`src/rtl/tmds_pkg.sv`:
```
// Shared TMDS definitions: control tokens, their {C1,C0} decode and the aligner state set.
package tmds_pkg;

  localparam logic [9:0] TOKEN_C00 = 10'h354;
  localparam logic [9:0] TOKEN_C01 = 10'h0AB;
  localparam logic [9:0] TOKEN_C10 = 10'h154;
  localparam logic [9:0] TOKEN_C11 = 10'h2AB;

  typedef enum logic [1:0] {
    SEARCH = 2'd0,
    SETTLE = 2'd1,
    LOCKED = 2'd2
  } alignState_e;

  typedef struct packed {
    logic       isCtrl;
    logic [1:0] code;
  } tokenInfo_t;

  function automatic tokenInfo_t decodeToken(input logic [9:0] word);
    tokenInfo_t info;
    info = '{isCtrl: 1'b0, code: 2'b00};
    case (word)
      TOKEN_C00: info = '{isCtrl: 1'b1, code: 2'b00};
      TOKEN_C01: info = '{isCtrl: 1'b1, code: 2'b01};
      TOKEN_C10: info = '{isCtrl: 1'b1, code: 2'b10};
      TOKEN_C11: info = '{isCtrl: 1'b1, code: 2'b11};
      default:   info = '{isCtrl: 1'b0, code: 2'b00};
    endcase
    return info;
  endfunction

endpackage

```
`src/rtl/tmds_gearbox_5to10.sv`:
```
// Collects 5-bit nibbles into a 20-bit history and picks a 10-bit word at the requested bit slip.
module tmds_gearbox_5to10
  import tmds_pkg::*;
(
  input  logic       clkLoad,
  input  logic       reset,
  input  logic       nibbleStrobe,
  input  logic [4:0] nibbleData,
  input  logic [3:0] slip,
  output logic [9:0] rawWord,
  output logic       rawStrobe
);

  logic [19:0] history;
  logic [19:0] historyNext;
  logic        phase;

  // Oldest bit sits at history[0]; new nibbles enter at the top.
  assign historyNext = {nibbleData, history[19:5]};

  always_ff @(posedge clkLoad or posedge reset) begin
    if (reset) begin
      history <= '0;
      phase   <= 1'b0;
    end else if (nibbleStrobe) begin
      history <= historyNext;
      phase   <= ~phase;
    end
  end

  assign rawStrobe = nibbleStrobe & phase;

  always_comb begin
    rawWord = '0;
    for (int i = 0; i < 10; i++) begin
      if (slip == i[3:0]) rawWord = historyNext[i +: 10];
    end
  end

endmodule

```
`src/rtl/tmds_rx_word_aligner.sv`:
```
// Regroups nibbles into TMDS words, hunts the bit offset on runs of control tokens and
// flags control-period words once locked.
//
//  state  | meaning
//  SEARCH | counting tokens at the current slip; slips after a full idle window
//  SETTLE | history refilling after a slip; words are suppressed
//  LOCKED | alignment held; drops back to SEARCH after a full idle window
module tmds_rx_word_aligner
  import tmds_pkg::*;
#(
  parameter int CTRL_RUN     = 8,
  parameter int WINDOW_WORDS = 8192,
  parameter int SETTLE_WORDS = 4
) (
  input  logic       clkLoad,
  input  logic       reset,
  input  logic       nibbleStrobe,
  input  logic [4:0] nibbleData,
  input  logic       resync,
  output logic       wordStrobe,
  output logic [9:0] wordData,
  output logic       isControl,
  output logic [1:0] controlBits,
  output logic       locked,
  output logic [3:0] slipOffset
);

  localparam int               CNT_W        = $clog2(WINDOW_WORDS + 1);
  localparam logic [CNT_W-1:0] RUN_MAX      = CNT_W'(CTRL_RUN);
  localparam logic [CNT_W-1:0] IDLE_LIMIT   = CNT_W'(WINDOW_WORDS - 1);
  localparam logic [CNT_W-1:0] SETTLE_LIMIT = CNT_W'(SETTLE_WORDS);

  alignState_e      state, stateNext;
  logic [CNT_W-1:0] runCnt, runNext, runInc;
  logic [CNT_W-1:0] idleCnt, idleNext, idleInc, settleInc;
  logic [3:0]       slip, slipNext;
  logic [9:0]       rawWord;
  logic             rawStrobe;
  logic             runHit;
  tokenInfo_t       token;

  tmds_gearbox_5to10 gearbox (
    .clkLoad      (clkLoad),
    .reset        (reset),
    .nibbleStrobe (nibbleStrobe),
    .nibbleData   (nibbleData),
    .slip         (slip),
    .rawWord      (rawWord),
    .rawStrobe    (rawStrobe)
  );

  assign token      = decodeToken(rawWord);
  assign slipOffset = slip;

  always_comb begin
    stateNext = state;
    runNext   = runCnt;
    idleNext  = idleCnt;
    slipNext  = slip;

    if (token.isCtrl) runInc = (runCnt == RUN_MAX) ? RUN_MAX : runCnt + 1'b1;
    else              runInc = '0;
    runHit    = (runInc == RUN_MAX);
    // A saturated run keeps re-arming the idle window on every further token.
    idleInc   = runHit ? '0 : idleCnt + 1'b1;
    settleInc = idleCnt + 1'b1;

    if (rawStrobe) begin
      case (state)
        SEARCH: begin
          runNext  = runInc;
          idleNext = idleInc;
          if (runHit) begin
            stateNext = LOCKED;
          end else if (idleInc == IDLE_LIMIT) begin
            slipNext  = (slip == 4'd9) ? 4'd0 : slip + 4'd1;
            runNext   = '0;
            idleNext  = '0;
            stateNext = SETTLE;
          end
        end
        SETTLE: begin
          idleNext = settleInc;
          if (settleInc == SETTLE_LIMIT) begin
            runNext   = '0;
            idleNext  = '0;
            stateNext = SEARCH;
          end
        end
        LOCKED: begin
          runNext  = runInc;
          idleNext = idleInc;
          if (idleInc == IDLE_LIMIT) begin
            runNext   = '0;
            idleNext  = '0;
            stateNext = SEARCH;
          end
        end
        default: stateNext = SEARCH;
      endcase
    end

    if (resync) begin
      stateNext = SEARCH;
      runNext   = '0;
      idleNext  = '0;
    end
  end

  always_ff @(posedge clkLoad or posedge reset) begin
    if (reset) begin
      state       <= SEARCH;
      runCnt      <= '0;
      idleCnt     <= '0;
      slip        <= '0;
      locked      <= 1'b0;
      wordStrobe  <= 1'b0;
      wordData    <= '0;
      isControl   <= 1'b0;
      controlBits <= '0;
    end else begin
      state      <= stateNext;
      runCnt     <= runNext;
      idleCnt    <= idleNext;
      slip       <= slipNext;
      locked     <= (stateNext == LOCKED);
      wordStrobe <= rawStrobe && (state != SETTLE);
      if (rawStrobe && (state != SETTLE)) begin
        wordData    <= rawWord;
        isControl   <= token.isCtrl;
        controlBits <= token.code;
      end
    end
  end

endmodule

```
`config.mk`:
```
export PLATFORM = ihp-sg13g2
export DESIGN_NAME = tmds_rx_word_aligner
export DESIGN_NICKNAME = d
export VERILOG_FILES = /design/src/rtl/tmds_pkg.sv /design/src/rtl/tmds_gearbox_5to10.sv /design/src/rtl/tmds_rx_word_aligner.sv
export SDC_FILE = /design/constraint.sdc
export NUM_CORES = 1
export LEC_CHECK = 0
export BUFFER_PORTS_ARGS = -buffer_cell sg13g2_buf_4
export CAP_MARGIN = 25
export CORE_MARGIN = 20
export CORE_UTILIZATION = 55
export DETAILED_ROUTE_END_ITERATION = 6
export PLACE_DENSITY_LB_ADDON = 0.2
export SLEW_MARGIN = 20
export SYNTH_ARGS = -nofsm -noshare
export SYNTH_HDL_FRONTEND = slang
export SYNTH_SLANG_ARGS = --single-unit
```
`constraint.sdc`:
```
create_clock -name clkLoad -period 1.8 [get_ports clkLoad]
set_input_delay 0.27 -clock clkLoad [delete_from_list [all_inputs] [get_ports clkLoad]]
set_output_delay 0.27 -clock clkLoad [all_outputs]
set_load 0.05 [all_outputs]
```
# ---- After elaboration in Yosys (flattened, before gate mapping)
# Index checks and enable logic that the tools add are counted.
dict set report totals {
  output_inout_bits 19
  register_bits 70
  word_cells 81
  inputBits 9
}
dict set report op_classes {
  n_mux 34
  reduce_logical 8
  n_addsub 3
  n_bitwise 3
  n_eq_ne 22
}
# op count
set ops {}
lappend ops {{$mux W14} 13}
lappend ops {{$mux W10} 10}
lappend ops {{$pmux W14 S3} 2}
lappend ops {{$add A14 B1 Y14 const B} 2}
lappend ops {{$eq A14 B4 Y1 const B} 2}
lappend ops {{$eq A10 B10 Y1 const B} 2}
lappend ops {{$eq A4 B3 Y1 const B} 4}
lappend ops {{$eq A14 B13 Y1 const B} 1}
lappend ops {{$eq A14 B3 Y1 const B} 1}
lappend ops {{$mux W2} 6}
lappend ops {{$pmux W3 S4} 1}
lappend ops {{$eq A10 B8 Y1 const B} 1}
lappend ops {{$eq A10 B9 Y1 const B} 1}
lappend ops {{$eq A4 B2 Y1 const B} 2}
lappend ops {{$eq A4 B4 Y1 const B} 2}
lappend ops {{$pmux W2 S3} 1}
lappend ops {{$add A4 B1 Y4 const B} 1}
lappend ops {{$eq A2 B2 Y1 const B} 2}
lappend ops {{$eq A4 B1 Y1 const B} 1}
lappend ops {{$logic_not A4 Y1} 1}
lappend ops {{$mux W4} 1}
lappend ops {{$reduce_and A4 Y1} 1}
lappend ops {{$reduce_bool A4 Y1} 1}
lappend ops {{$ne A3 B3 Y1 const B} 1}
lappend ops {{9 further kinds} 10}

# ---- Longest topological paths before layout
# Gate-level depths: netlist (run 1).
dict set report logic_depth {
  word_depth 23
  mapped_depth 16
  mapped_depth_nobuf 10
}

# ---- Modules after synthesis
# Synthesis (run 1) repeated with hierarchy kept, for this count alone.
dict set report hier_totals {
  cells_unflattened 499
  area_unflattened_um2 7933.3
}
# module cells_per_inst area_per_inst_um2 seq_area_each_um2 n_inst
set modules_own_cells {}
lappend modules_own_cells {tmds_rx_word_aligner 326 5258.0 2400.5 1}
lappend modules_own_cells {tmds_gearbox_5to10 173 2675.3 783.8 1}

# ---- Worst setup path before layout (run 1)
# Ideal clock, no wire load.
dict set report synth_path {
  path_kind {register to register}
  from {register slip[0] (netlist: slipOffset[0])}
  to {register runCnt[6]}
  setup_time_ns 0.117
  stages_incl_launch_ff 16
  required_ns 1.683
  arrival_time_ns 1.963
  n_path_buf 5
  setup_slack_ns -0.280
  period_less_slack_ns 2.080
  path_cell_list {dfrbpq_1 > buf_4 > buf_8 > mux2_1 > a22oi_1 > nor2_1 > nor4_1 > nand2b_1 > or4_1 > buf_4 > and2_1 > or4_1 > buf_4 > buf_8 > a21oi_1 > a21o_1}
}
dict set report synth_between {
  elab_chain_cells 22
  elab_cells_between_ends 34
  classes_between {eq/ne (15); mux (18); reduce/logical (1)}
}
# item line
set synth_lines {}
lappend synth_lines {{start, declared} tmds_rx_word_aligner.sv:36} ;# logic [3:0] slip, slipNext;
lappend synth_lines {{start signal, assigned} tmds_rx_word_aligner.sv:125} ;# slip <= slipNext;
lappend synth_lines {{$logic_not A4 Y1} tmds_gearbox_5to10.sv:36} ;# if (slip == i[3:0]) rawWord = historyNext[i +: 10];
lappend synth_lines {{$mux W10 (9 in a row)} tmds_gearbox_5to10.sv:36}
lappend synth_lines {{$mux W10 (*)} tmds_gearbox_5to10.sv:36}
lappend synth_lines {{$eq A10 B10 Y1, or another cell as far along} tmds_pkg.sv:23} ;# case (word)
lappend synth_lines {{$pmux W3 S4 (*)} tmds_pkg.sv:23}
lappend synth_lines {{$mux W14 (*)} tmds_rx_word_aligner.sv:61} ;# if (token.isCtrl) runInc = (runCnt == RUN_MAX) ? RUN_MAX : runCnt + 1'b1;
lappend synth_lines {{$eq A14 B4 Y1} tmds_rx_word_aligner.sv:63} ;# runHit = (runInc == RUN_MAX);
lappend synth_lines {{$mux W14} tmds_rx_word_aligner.sv:65} ;# idleInc = runHit ? '0 : idleCnt + 1'b1;
lappend synth_lines {{$eq A14 B13 Y1} {tmds_rx_word_aligner.sv:75, tmds_rx_word_aligner.sv:93}}
lappend synth_lines {{$mux W14} {tmds_rx_word_aligner.sv:75, tmds_rx_word_aligner.sv:93}}
lappend synth_lines {{$mux W14} tmds_rx_word_aligner.sv:73} ;# if (runHit) begin
lappend synth_lines {{$pmux W14 S3 (*)} tmds_rx_word_aligner.sv:69} ;# case (state)
lappend synth_lines {{$mux W14 (*)} tmds_rx_word_aligner.sv:68} ;# if (rawStrobe) begin
lappend synth_lines {{$mux W14 (*)} tmds_rx_word_aligner.sv:103} ;# if (resync) begin
lappend synth_lines {{end signal, assigned} tmds_rx_word_aligner.sv:123} ;# runCnt <= runNext;
lappend synth_lines {{end, declared} tmds_rx_word_aligner.sv:34} ;# logic [CNT_W-1:0] runCnt, runNext, runInc;
# Mark *: on every way between the ends. The rest lies on a longest branch, timed or not. The select of a mux whose other input is x is not followed.
# A chain may end at the register's enable or synchronous reset.

# ---- Worst setup path in the final report (run 1)
dict set report layout_path {
  from {register slip[0] (netlist: slipOffset[0])}
  to {register runCnt[10]}
}
# The elaborated chain is that of the path after synthesis.

==> results of run 1 <==
==> per-stage QoR <==
stage / util / hold WS [ns]
6_report: 0.709 / 0.136
5_1_grt: 0.709 / 0.106
4_1_cts: 0.701 / 0.112
3_5_place_dp: 0.642 / 0.280
3_3_place_gp: 0.642 / 0.273
2_1_floorplan: - / 0.279
==> flip-flops by register name (all words and copies together), names as in the netlist <==
register,cells
wordData,10
slipOffset,4
isControl,1
wordStrobe,1
gearbox.history,15
gearbox.phase,1
controlBits,2
idleCnt,14
state,2
locked,1
runCnt,14
==> what timing repair did <==
item,in CTS,in global routing
resized for setup,34,14
setup buffers,24,9
hold buffers,0,0
endpoints found under the hold margin,0,0
setup endpoints to repair,35,36
pin swaps,18,11
cloned,0,0
==> power by group through the flow <==
stage	Clock, uW	Sequential, uW	Combinational, uW
floorplan	0	2110	343
global placement	0	2130	460
detailed placement	0	2140	473
CTS	1170	2120	498
global route	1230	2130	553
finish	1140	2120	507
==> synthesized netlist by cell type <==
| cell type | number |
|---|---|
| a21oi_1 | 34 |
| nor2b_1 | 30 |
| a22oi_1 | 27 |
| a221oi_1 | 4 |
| nor4_1 | 11 |
| buf_1 | 15 |
| nor2b_2 | 3 |
| and3_1 | 1 |
| buf_8 | 9 |
| nand3_1 | 23 |
| or4_1 | 6 |
| nand4_1 | 18 |
| buf_4 | 22 |
| or3_1 | 10 |
| nor3_1 | 18 |
| nand2_1 | 46 |
| nand3b_1 | 3 |
| a21oi_2 | 3 |
| nor4_2 | 4 |
| a21o_1 | 17 |
| xnor2_1 | 1 |
| or2_1 | 1 |
| nor2_2 | 1 |
| nor2_1 | 28 |
| and2_1 | 15 |
| nand2b_1 | 14 |
| xor2_1 | 6 |
| inv_1 | 17 |
| nand2_2 | 5 |
| mux2_1 | 34 |
| o21ai_1 | 40 |
| buf_2 | 8 |
| dfrbpq_1 | 65 |
==> cell families (layout without fill, tap and decap cells) <==
logic type             after synthesis  after routing  synth area share
buffers and inverters               71            247            0.0981
XOR/XNOR                             7              7            0.0124
AO/OA/AOI/OAI                      125            125             0.156
AND/OR/NAND/NOR                    237            237             0.271
multiplexers                        34             34            0.0751
flip-flops                          65             65             0.388
==> worst register-to-register path, delay by kind of cell (launching register included) <==
| family | cells | stage delay (ns) |
|---|---|---|
| and+or+nand+nor | 7 | 1.05 |
| buffers and inverters | 3 | 0.31 |
| AOI/OAI and AO/OA | 3 | 0.27 |
| DFF | 1 | 0.24 |
==> layer usage <==
metal | vias up | share of wire | GRT usage | routed length [um]
Metal1 | 2296 | - | - | -
Metal2 | 2081 | 0.48 | 0.232 | 8520
Metal5 | - | 0.0030 | 0 | 53
Metal3 | 192 | 0.45 | 0.151 | 8050
Metal4 | 6 | 0.067 | 0.00436 | 1190
==> layout make-up <==
type                            count  share of cell area
Clock buffer                       17              0.0387
Multi-Input combinational cell    403               0.436
Inverter                           17             0.00914
Sequential cell                    65               0.315
Clock inverter                     15             0.00806
Timing Repair Buffer              198               0.193
==> worst max path at each step <==
stage,startpoint,slack (ns),to,cells past startpoint
2_1_floorplan,slipOffset[2],-0.19,runCnt[6],15
3_3_place_gp,slipOffset[0],-0.13,runCnt[10],13
3_5_place_dp,slipOffset[1],-0.18,runCnt[2],13
4_1_cts,slipOffset[2],-0.11,runCnt[12],14
5_1_grt,slipOffset[2],-0.26,runCnt[13],14
6_report,slipOffset[0],-0.17,runCnt[10],13
==> impl_metrics.yaml, run 1 <==
layout:
  final_nets: 711
  area_growth_pct: 23.3
  finalNonFillerCells: 715
  multi_input_area_um2: 4410
  drive_gt1_frac: 0.179
  seq_area_um2: 3190
  mostFrequentLayoutCells: "buf_1, dfrbpq_1, nand2_1, o21ai_1, mux2_1"
  fillers: 677
  antennaDiodeCount: 0
  final_common_cell: "buf_1"
  finalInstanceArea_um2: 10100
detailed_routing:
  drc: 0
  via_per_inst: 6.40
  wl_um: 17800
  first_pass_iters: 4
  routedWlPerCell_um: 24.9
  vias: 4575
  drtIter0Drc: 348
  antenna_left: 0
floorplan:
  core-area_um2: 14300
  die-width_um: 162
  dieArea_um2: 26300
  row_count: 31
  initial_core_util: 0.575
  num_tap_cells: 0
  io_pins: 28
  die_h_um: 162
timing:
  fmax_mhz: 507
  slew_headroom: 0.897
  hold_viol: 0
  period_needed_ns: 1.97
  finalSetupTns_ns: -3.48
  setup_ws_ns: -0.172
  worst_pin_slew_ns: 0.259
  clock_skew_ns: 0.00545
  rsz0062_at_grt: "true"
  drv_fanout: 1
  finalCritPeriodShare: 1.10
  setup_violations: 33
  maxSlewViolCount: 0
critical_path:
  worstPathRequired_ns: 2.02
  startpoint_type: "flip-flop"
  critical_path_class: "reg -> reg"
  worst-r2r-cell-count: 13
  critPathBufInv: 3
  endpoint_kind: "flip-flop"
  crit_path_max_incr_delay_ns: 0.24
  cp_top_family: "simple AND/OR/NAND/NOR gates"
  r2r_end: "runCnt[10]"
  slowest_stage: "dfrbpq_2"
  cp.arrival_ns: 2.19
  path_cells: "buf_8 > and2_1 > a22oi_1 > nand2b_1 > nand4_1 > or3_1 > or4_1 > and2_1 > or4_1 > buf_2 > buf_8 > a21oi_1 > a21o_1"
  r2r_setup_slack_ns: -0.17
  cp_max_fo: 8
  reg2reg_from: "slipOffset[0]"
power_and_ir_drop:
  switching_share: 0.214
  finalPower_uw: 3770
  pwr-share-clk: 0.304
  pwr-share-seq: 0.562
  p_sw_uw: 806
  power.leakage_uw: 0.330
  ir_drop_uv: 7830
  pwr_density_cell_nw_per_um2: 372
  power.combinational.fraction: 0.135
  p_int_uw: 2960
min_path:
  min_path_type: "in -> reg"
  worstHoldEndpoint: "gearbox.history[17]"
  holdPathStages: 2
  min-delay-start: "nibbleData[2]"
synth:
  synth_cell_types: 33
  synthesis.area_um2: 8220
  yosys-top-cells-area: "dfrbpq_1, mux2_1, o21ai_1, nand2_1, buf_4"
  synthCells: 539
  synth_top_area_cell: "dfrbpq_1"
  synth_nets: 548
  yosysSeqAreaShare: 0.388
  synth-seq-cells: 65
  yosysWarnings: 1
  synth.top_cell.area_share: 0.388
  avgSynthCellArea_um2: 15.2
global_routing:
  grt.total_usage: 0.0944
  grt_max_degree: 17
  grt_pass1_wl_um: 28800
  first_global_vias: 4612
  antenna_found_initial: 0
  grt_overflow: 0
cts:
  cts_num_sinks: 65
  clock_latency_ns: 0.33
  cts_max_path_buffers: 2
  root_buffer: "buf_4"
  cts.reportedPaths.clkPinSlew_ns: 0.04
  cts_tree: "done"
  cts_htree_levels: 4
  cts-buffers-inserted: 17
place:
  io_buffers: 27
  dp_hpwl_um: 13400
  placed_area_um2: 9170
  place_ws_ns: -0.179
  dp.cells: 653
  routabilityCongestion: 0.521
outcome:
  violations: "max-fanout violations, negative setup slack"
  status: "finished with violations"
flow_run:
  max_cap_viol_count: 0
No activity file was read; power rests on OpenSTA's default activity.
==> run 2, diff against run 1 <==
==> constraint.sdc (replaced) <==
create_clock -name clkLoad -period 2.1 [get_ports clkLoad]
set_input_delay 0.315 -clock clkLoad [delete_from_list [all_inputs] [get_ports clkLoad]]
set_output_delay 0.315 -clock clkLoad [all_outputs]
set_load 0.05 [all_outputs]
==> impl_metrics.yaml, run 2 (synthesized netlist as in run 1, its figures left out) <==
outcome:
  status: "finished with violations"
  violations: "max-fanout violations"
flow_run:
  max_cap_viol_count: 0
critical_path:
  critPathBufInv: 6
  startpoint_type: "flip-flop"
  worst-r2r-cell-count: 16
  cp_top_family: "buffers and inverters"
  cp_common_cell: "buf_2"
  worstPathRequired_ns: 2.31
  cp.arrival_ns: 2.22
  endpoint_kind: "flip-flop"
  crit_path_max_incr_delay_ns: 0.21
  path_cells: "buf_8 > buf_4 > nand3b_1 > or2_1 > o21ai_1 > a221oi_1 > buf_2 > nor3_2 > nand4_1 > buf_2 > buf_2 > a21oi_2 > buf_8 > o21ai_1 > a22oi_1 > nor2_1"
  critical_path_class: "reg -> reg"
  cp.depth: 16
  slowest_stage: "dfrbpq_2"
  cp_max_fo: 7
  r2r_setup_slack_ns: 0.09
cts:
  cts-buffers-inserted: 17
  cts_num_sinks: 65
  cts_tree: "done"
  cts_htree_levels: 4
  cts.reportedPaths.clkPinSlew_ns: 0.03
  cts_hold_buf: 0
  root_buffer: "buf_4"
  clock_latency_ns: 0.33
  cts_max_path_buffers: 2
timing:
  fmax_mhz: 498
  drv_fanout: 1
  worst_pin_slew_ns: 0.292
  maxSlewViolCount: 0
  slew_headroom: 0.883
  setup_ws_ns: 0.0932
  hold_viol: 0
  rsz0062_at_grt: "true"
  finalSetupTns_ns: 0
  holdWs_ns: 0.134
  period_needed_ns: 2.01
  clock_skew_ns: 0.00350
  finalCritPeriodShare: 0.956
  setup_violations: 0
detailed_routing:
  routedWlPerCell_um: 24.6
  via_per_inst: 6.56
  first_pass_iters: 4
  vias: 4303
  drc: 0
  top_layer_used: "Metal4"
  wl_um: 16200
  antenna_left: 0
  wl_metal3_um: 6810
  wl_metal4_um: 896
  drtIter0Drc: 246
  wl_metal2_um: 8440
layout:
  mostFrequentLayoutCells: "buf_1, dfrbpq_1, nand2_1, o21ai_1, buf_4"
  postLayoutCoreUtil: 0.662
  fillers: 718
  drive_gt1_frac: 0.155
  antennaDiodeCount: 0
  top_regs: "gearbox.history (15), idleCnt (14), runCnt (14)"
  final_nets: 652
  final_common_cell: "buf_1"
  area_growth_pct: 15.0
  largest-register: "gearbox.history"
  finalInstanceArea_um2: 9450
  largest_reg_flops: 15
floorplan:
  die_h_um: 162
  dieArea_um2: 26300
  die-width_um: 162
  io_pins: 28
  core-area_um2: 14300
  num_tap_cells: 0
  initial_core_util: 0.575
  row_count: 31
power_and_ir_drop:
  power.leakage_uw: 0.360
  pwr_density_cell_nw_per_um2: 335
  ir_drop_uv: 7060
place:
  placed_area_um2: 8760
  io_buffers: 27
  place_ws_ns: -0.0480
  routabilityCongestion: 0.514
  dp_hpwl_um: 12100
global_routing:
  grt_pass1_wl_um: 25900
  grt_overflow: 0
  grt.total_usage: 0.0840
  grt_max_degree: 17
  antenna_found_initial: 0
  first_global_vias: 4174
min_path:
  min_path_type: "in -> reg"
  holdPathStages: 2
-- run 2: what timing repair did --
item                                   in CTS  in global routing
endpoints found under the hold margin       0                  0
setup buffers                               2                 14
setup endpoints to repair                  18                 35
pin swaps                                   2                 13
gates resized for setup                     5                 15
-- run 2: path summary, 6_finish.rpt --
check                         startpoint            endpoint
setup / recovery           slipOffset[1]          idleCnt[5]
hold / removal                    resync          idleCnt[1]
setup reg to reg           slipOffset[1]          idleCnt[5]
hold reg to reg              wordData[2]         wordData[2]
max in group asynchronous          reset           runCnt[5]
min in group asynchronous          reset  gearbox.history[8]
-- run 2: cell type report --
cell class | instances | area (um^2) | share of cell area
Clock inverter | 15 | 81.6 | 0.00864
Multi-Input combinational cell | 403 | 4300 | 0.455
Timing Repair Buffer | 139 | 1400 | 0.148
Inverter | 17 | 92.5 | 0.00979
Sequential cell | 65 | 3190 | 0.338
Clock buffer | 17 | 392 | 0.0415
-- run 2: metal layers --
layer / vias to the layer above / GRT usage
Metal4: 0 / 0.00140
Metal1: 2178 / -
Metal2: 1978 / 0.222
Metal3: 147 / 0.125
Metal5: - / 0
-- run 2: worst register-to-register path: cells and delay by family, from the launching register on --
kind	cells	stage delay [ns]
compound gates	5	0.48
flops	1	0.21
buf+inv	6	0.64
simple gates	5	0.58
-- run 2: power breakdown --
group          total (uW)  switching (uW)  internal (uW)
sequential           1820            64.2           1760
clock                 975             381            594
combinational         370             215            155
total                3170             659           2510
-- run 2: per-stage QoR --
stage	total power, uW	cells
final	3170	656
after global routing	3300	656
after CTS	3180	642
after detailed placement	2200	608
after global placement	2190	608
after floorplan	2100	539
==> run 3, diff against run 2 <==
--- a/config.mk
+++ b/config.mk
@@ -7,8 +7,10 @@
 export LEC_CHECK = 0
 export BUFFER_PORTS_ARGS = -buffer_cell sg13g2_buf_4
 export CAP_MARGIN = 25
+export CELL_PAD_IN_SITES_DETAIL_PLACEMENT = 0
+export CELL_PAD_IN_SITES_GLOBAL_PLACEMENT = 1
 export CORE_MARGIN = 20
-export CORE_UTILIZATION = 55
+export CORE_UTILIZATION = 49
 export DETAILED_ROUTE_END_ITERATION = 6
 export PLACE_DENSITY_LB_ADDON = 0.2
 export SLEW_MARGIN = 20
==> impl_metrics.yaml, run 3 (synthesized netlist as in run 1, its figures left out) <==
outcome:
  status: "finished with violations"
  violations: "max-fanout violations, negative setup slack"
cts:
  cts_htree_levels: 4
  cts_tree: "done"
  cts_max_path_buffers: 2
  cts.reportedPaths.clkPinSlew_ns: 0.03
  cts-buffers-inserted: 17
  cts_num_sinks: 65
  root_buffer: "buf_4"
  cts_hold_buf: 0
  clock_latency_ns: 0.33
layout:
  final_nets: 674
  drive_gt1_frac: 0.147
  mostFrequentLayoutCells: "buf_1, dfrbpq_1, nand2_1, o21ai_1"
  final_common_cell: "buf_1"
  top_regs: "gearbox.history (15), idleCnt (14), runCnt (14)"
  largest-register: "gearbox.history"
  fillers: 862
  largest_reg_flops: 15
  antennaDiodeCount: 0
  area_growth_pct: 16.8
critical_path:
  r2r_setup_slack_ns: -0.02
  cp_top_family: "buffers and inverters"
  crit_path_max_incr_delay_ns: 0.21
  worst-r2r-cell-count: 21
  path_cells: "buf_8 > buf_2 > and2_2 > a22oi_1 > nand2b_1 > nand4_1 > buf_1 > buf_1 > buf_1 > buf_1 > buf_1 > buf_1 > buf_1 > buf_1 > buf_1 > buf_1 > buf_1 > buf_1 > buf_1 > buf_1 > mux2_1"
  slowest_stage: "dfrbpq_2"
  reg2reg_from: "slipOffset[2]"
  worstPathRequired_ns: 2.32
  cp_common_cell: "buf_1"
  cp_max_fo: 8
  critPathBufInv: 16
  cp.depth: 21
  startpoint_type: "flip-flop"
  r2r_end: "wordData[0]"
  endpoint_kind: "flip-flop"
  critical_path_class: "reg -> reg"
  cp.arrival_ns: 2.33
place:
  io_buffers: 27
  dp_hpwl_um: 12600
  routabilityCongestion: 0.495
flow_run:
  max_cap_viol_count: 0
timing:
  finalCritPeriodShare: 1.01
  holdWs_ns: 0.157
  drv_fanout: 1
  finalSetupTns_ns: -0.0172
  hold_viol: 0
  clock_skew_ns: 0.00589
  rsz0062_at_grt: "true"
  worst_pin_slew_ns: 0.332
  setup_ws_ns: -0.0172
  maxSlewViolCount: 0
  period_needed_ns: 2.12
  fmax_mhz: 472
  slew_headroom: 0.868
  setup_violations: 1
floorplan:
  io_pins: 28
  dieArea_um2: 28700
  die-width_um: 169
  core-area_um2: 16100
  initial_core_util: 0.510
  row_count: 33
  num_tap_cells: 0
  die_h_um: 169
min_path:
  holdPathStages: 2
  min_path_type: "in -> reg"
  worstHoldEndpoint: "state[1]"
  min-delay-start: "resync"
global_routing:
  antenna_found_initial: 0
  grt.total_usage: 0.0806
  grt_max_degree: 17
  first_global_vias: 4266
  grt_pass1_wl_um: 26900
  grt_overflow: 0
detailed_routing:
  antenna_left: 0
  wl_um: 17500
  drtIter0Drc: 255
  vias: 4524
  via_per_inst: 6.67
  drc: 0
  first_pass_iters: 5
  routedWlPerCell_um: 25.8
power_and_ir_drop:
  pwr_density_cell_nw_per_um2: 331
  power.leakage_uw: 0.464
  ir_drop_uv: 3930
[run 3: per-layer routing]
layer / share of wire / global-route usage / up-vias / routed length, um
Metal3: 0.40 / 0.115 / 196 / 6940
Metal4: 0.077 / 0.00754 / 7 / 1360
Metal5: 0.0032 / 0 / - / 56
Metal1: - / - / 2221 / -
Metal2: 0.52 / 0.213 / 2100 / 9160
[run 3: worst max path at each step]
| stage | from | endpoint |
|---|---|---|
| floorplan | slipOffset[0] | runCnt[6] |
| global placement | slipOffset[0] | runCnt[1] |
| detailed placement | slipOffset[2] | runCnt[6] |
| CTS | slipOffset[0] | runCnt[11] |
| global route | slipOffset[2] | wordData[0] |
| finish | slipOffset[2] | wordData[0] |
[run 3: final cells by class]
type	count	area, um^2	share of cell area
sequential	65	3190	0.333
timing repair buffer	161	1550	0.161
clock inverter	15	81.6	0.00851
inverter	17	96.2	0.0100
clock buffer	17	392	0.0408
multi-input combinational	403	4290	0.447
[run 3: what timing repair did]
| item | in CTS | in global routing |
|---|---|---|
| setup buffers | 0 | 34 |
| endpoints found under the hold margin | 0 | 0 |
| pin swaps | 0 | 12 |
| setup endpoints to repair | 15 | 32 |
| gates resized for setup | 6 | 28 |
[run 3: power breakdown]
part	total (uW)	switching, uW	internal, uW
sequential	1830	67.0	1760
clock	980	385	594
combinational	373	220	153
total	3180	672	2510
[run 3: metrics by stage]
step / util / cell area [um^2] / worst slack [ns] / power, uW / instances
global placement: 0.541 / 8710 / 0.0245 / 2200 / 612
detailed placement: 0.541 / 8710 / -0.0538 / 2210 / 612
CTS: 0.573 / 9230 / 0.000850 / 3190 / 644
finish: 0.596 / 9600 / -0.0172 / 3180 / 678
global route: 0.596 / 9600 / -0.138 / 3300 / 678
floorplan: - / 8220 / 0.0203 / 2100 / 539
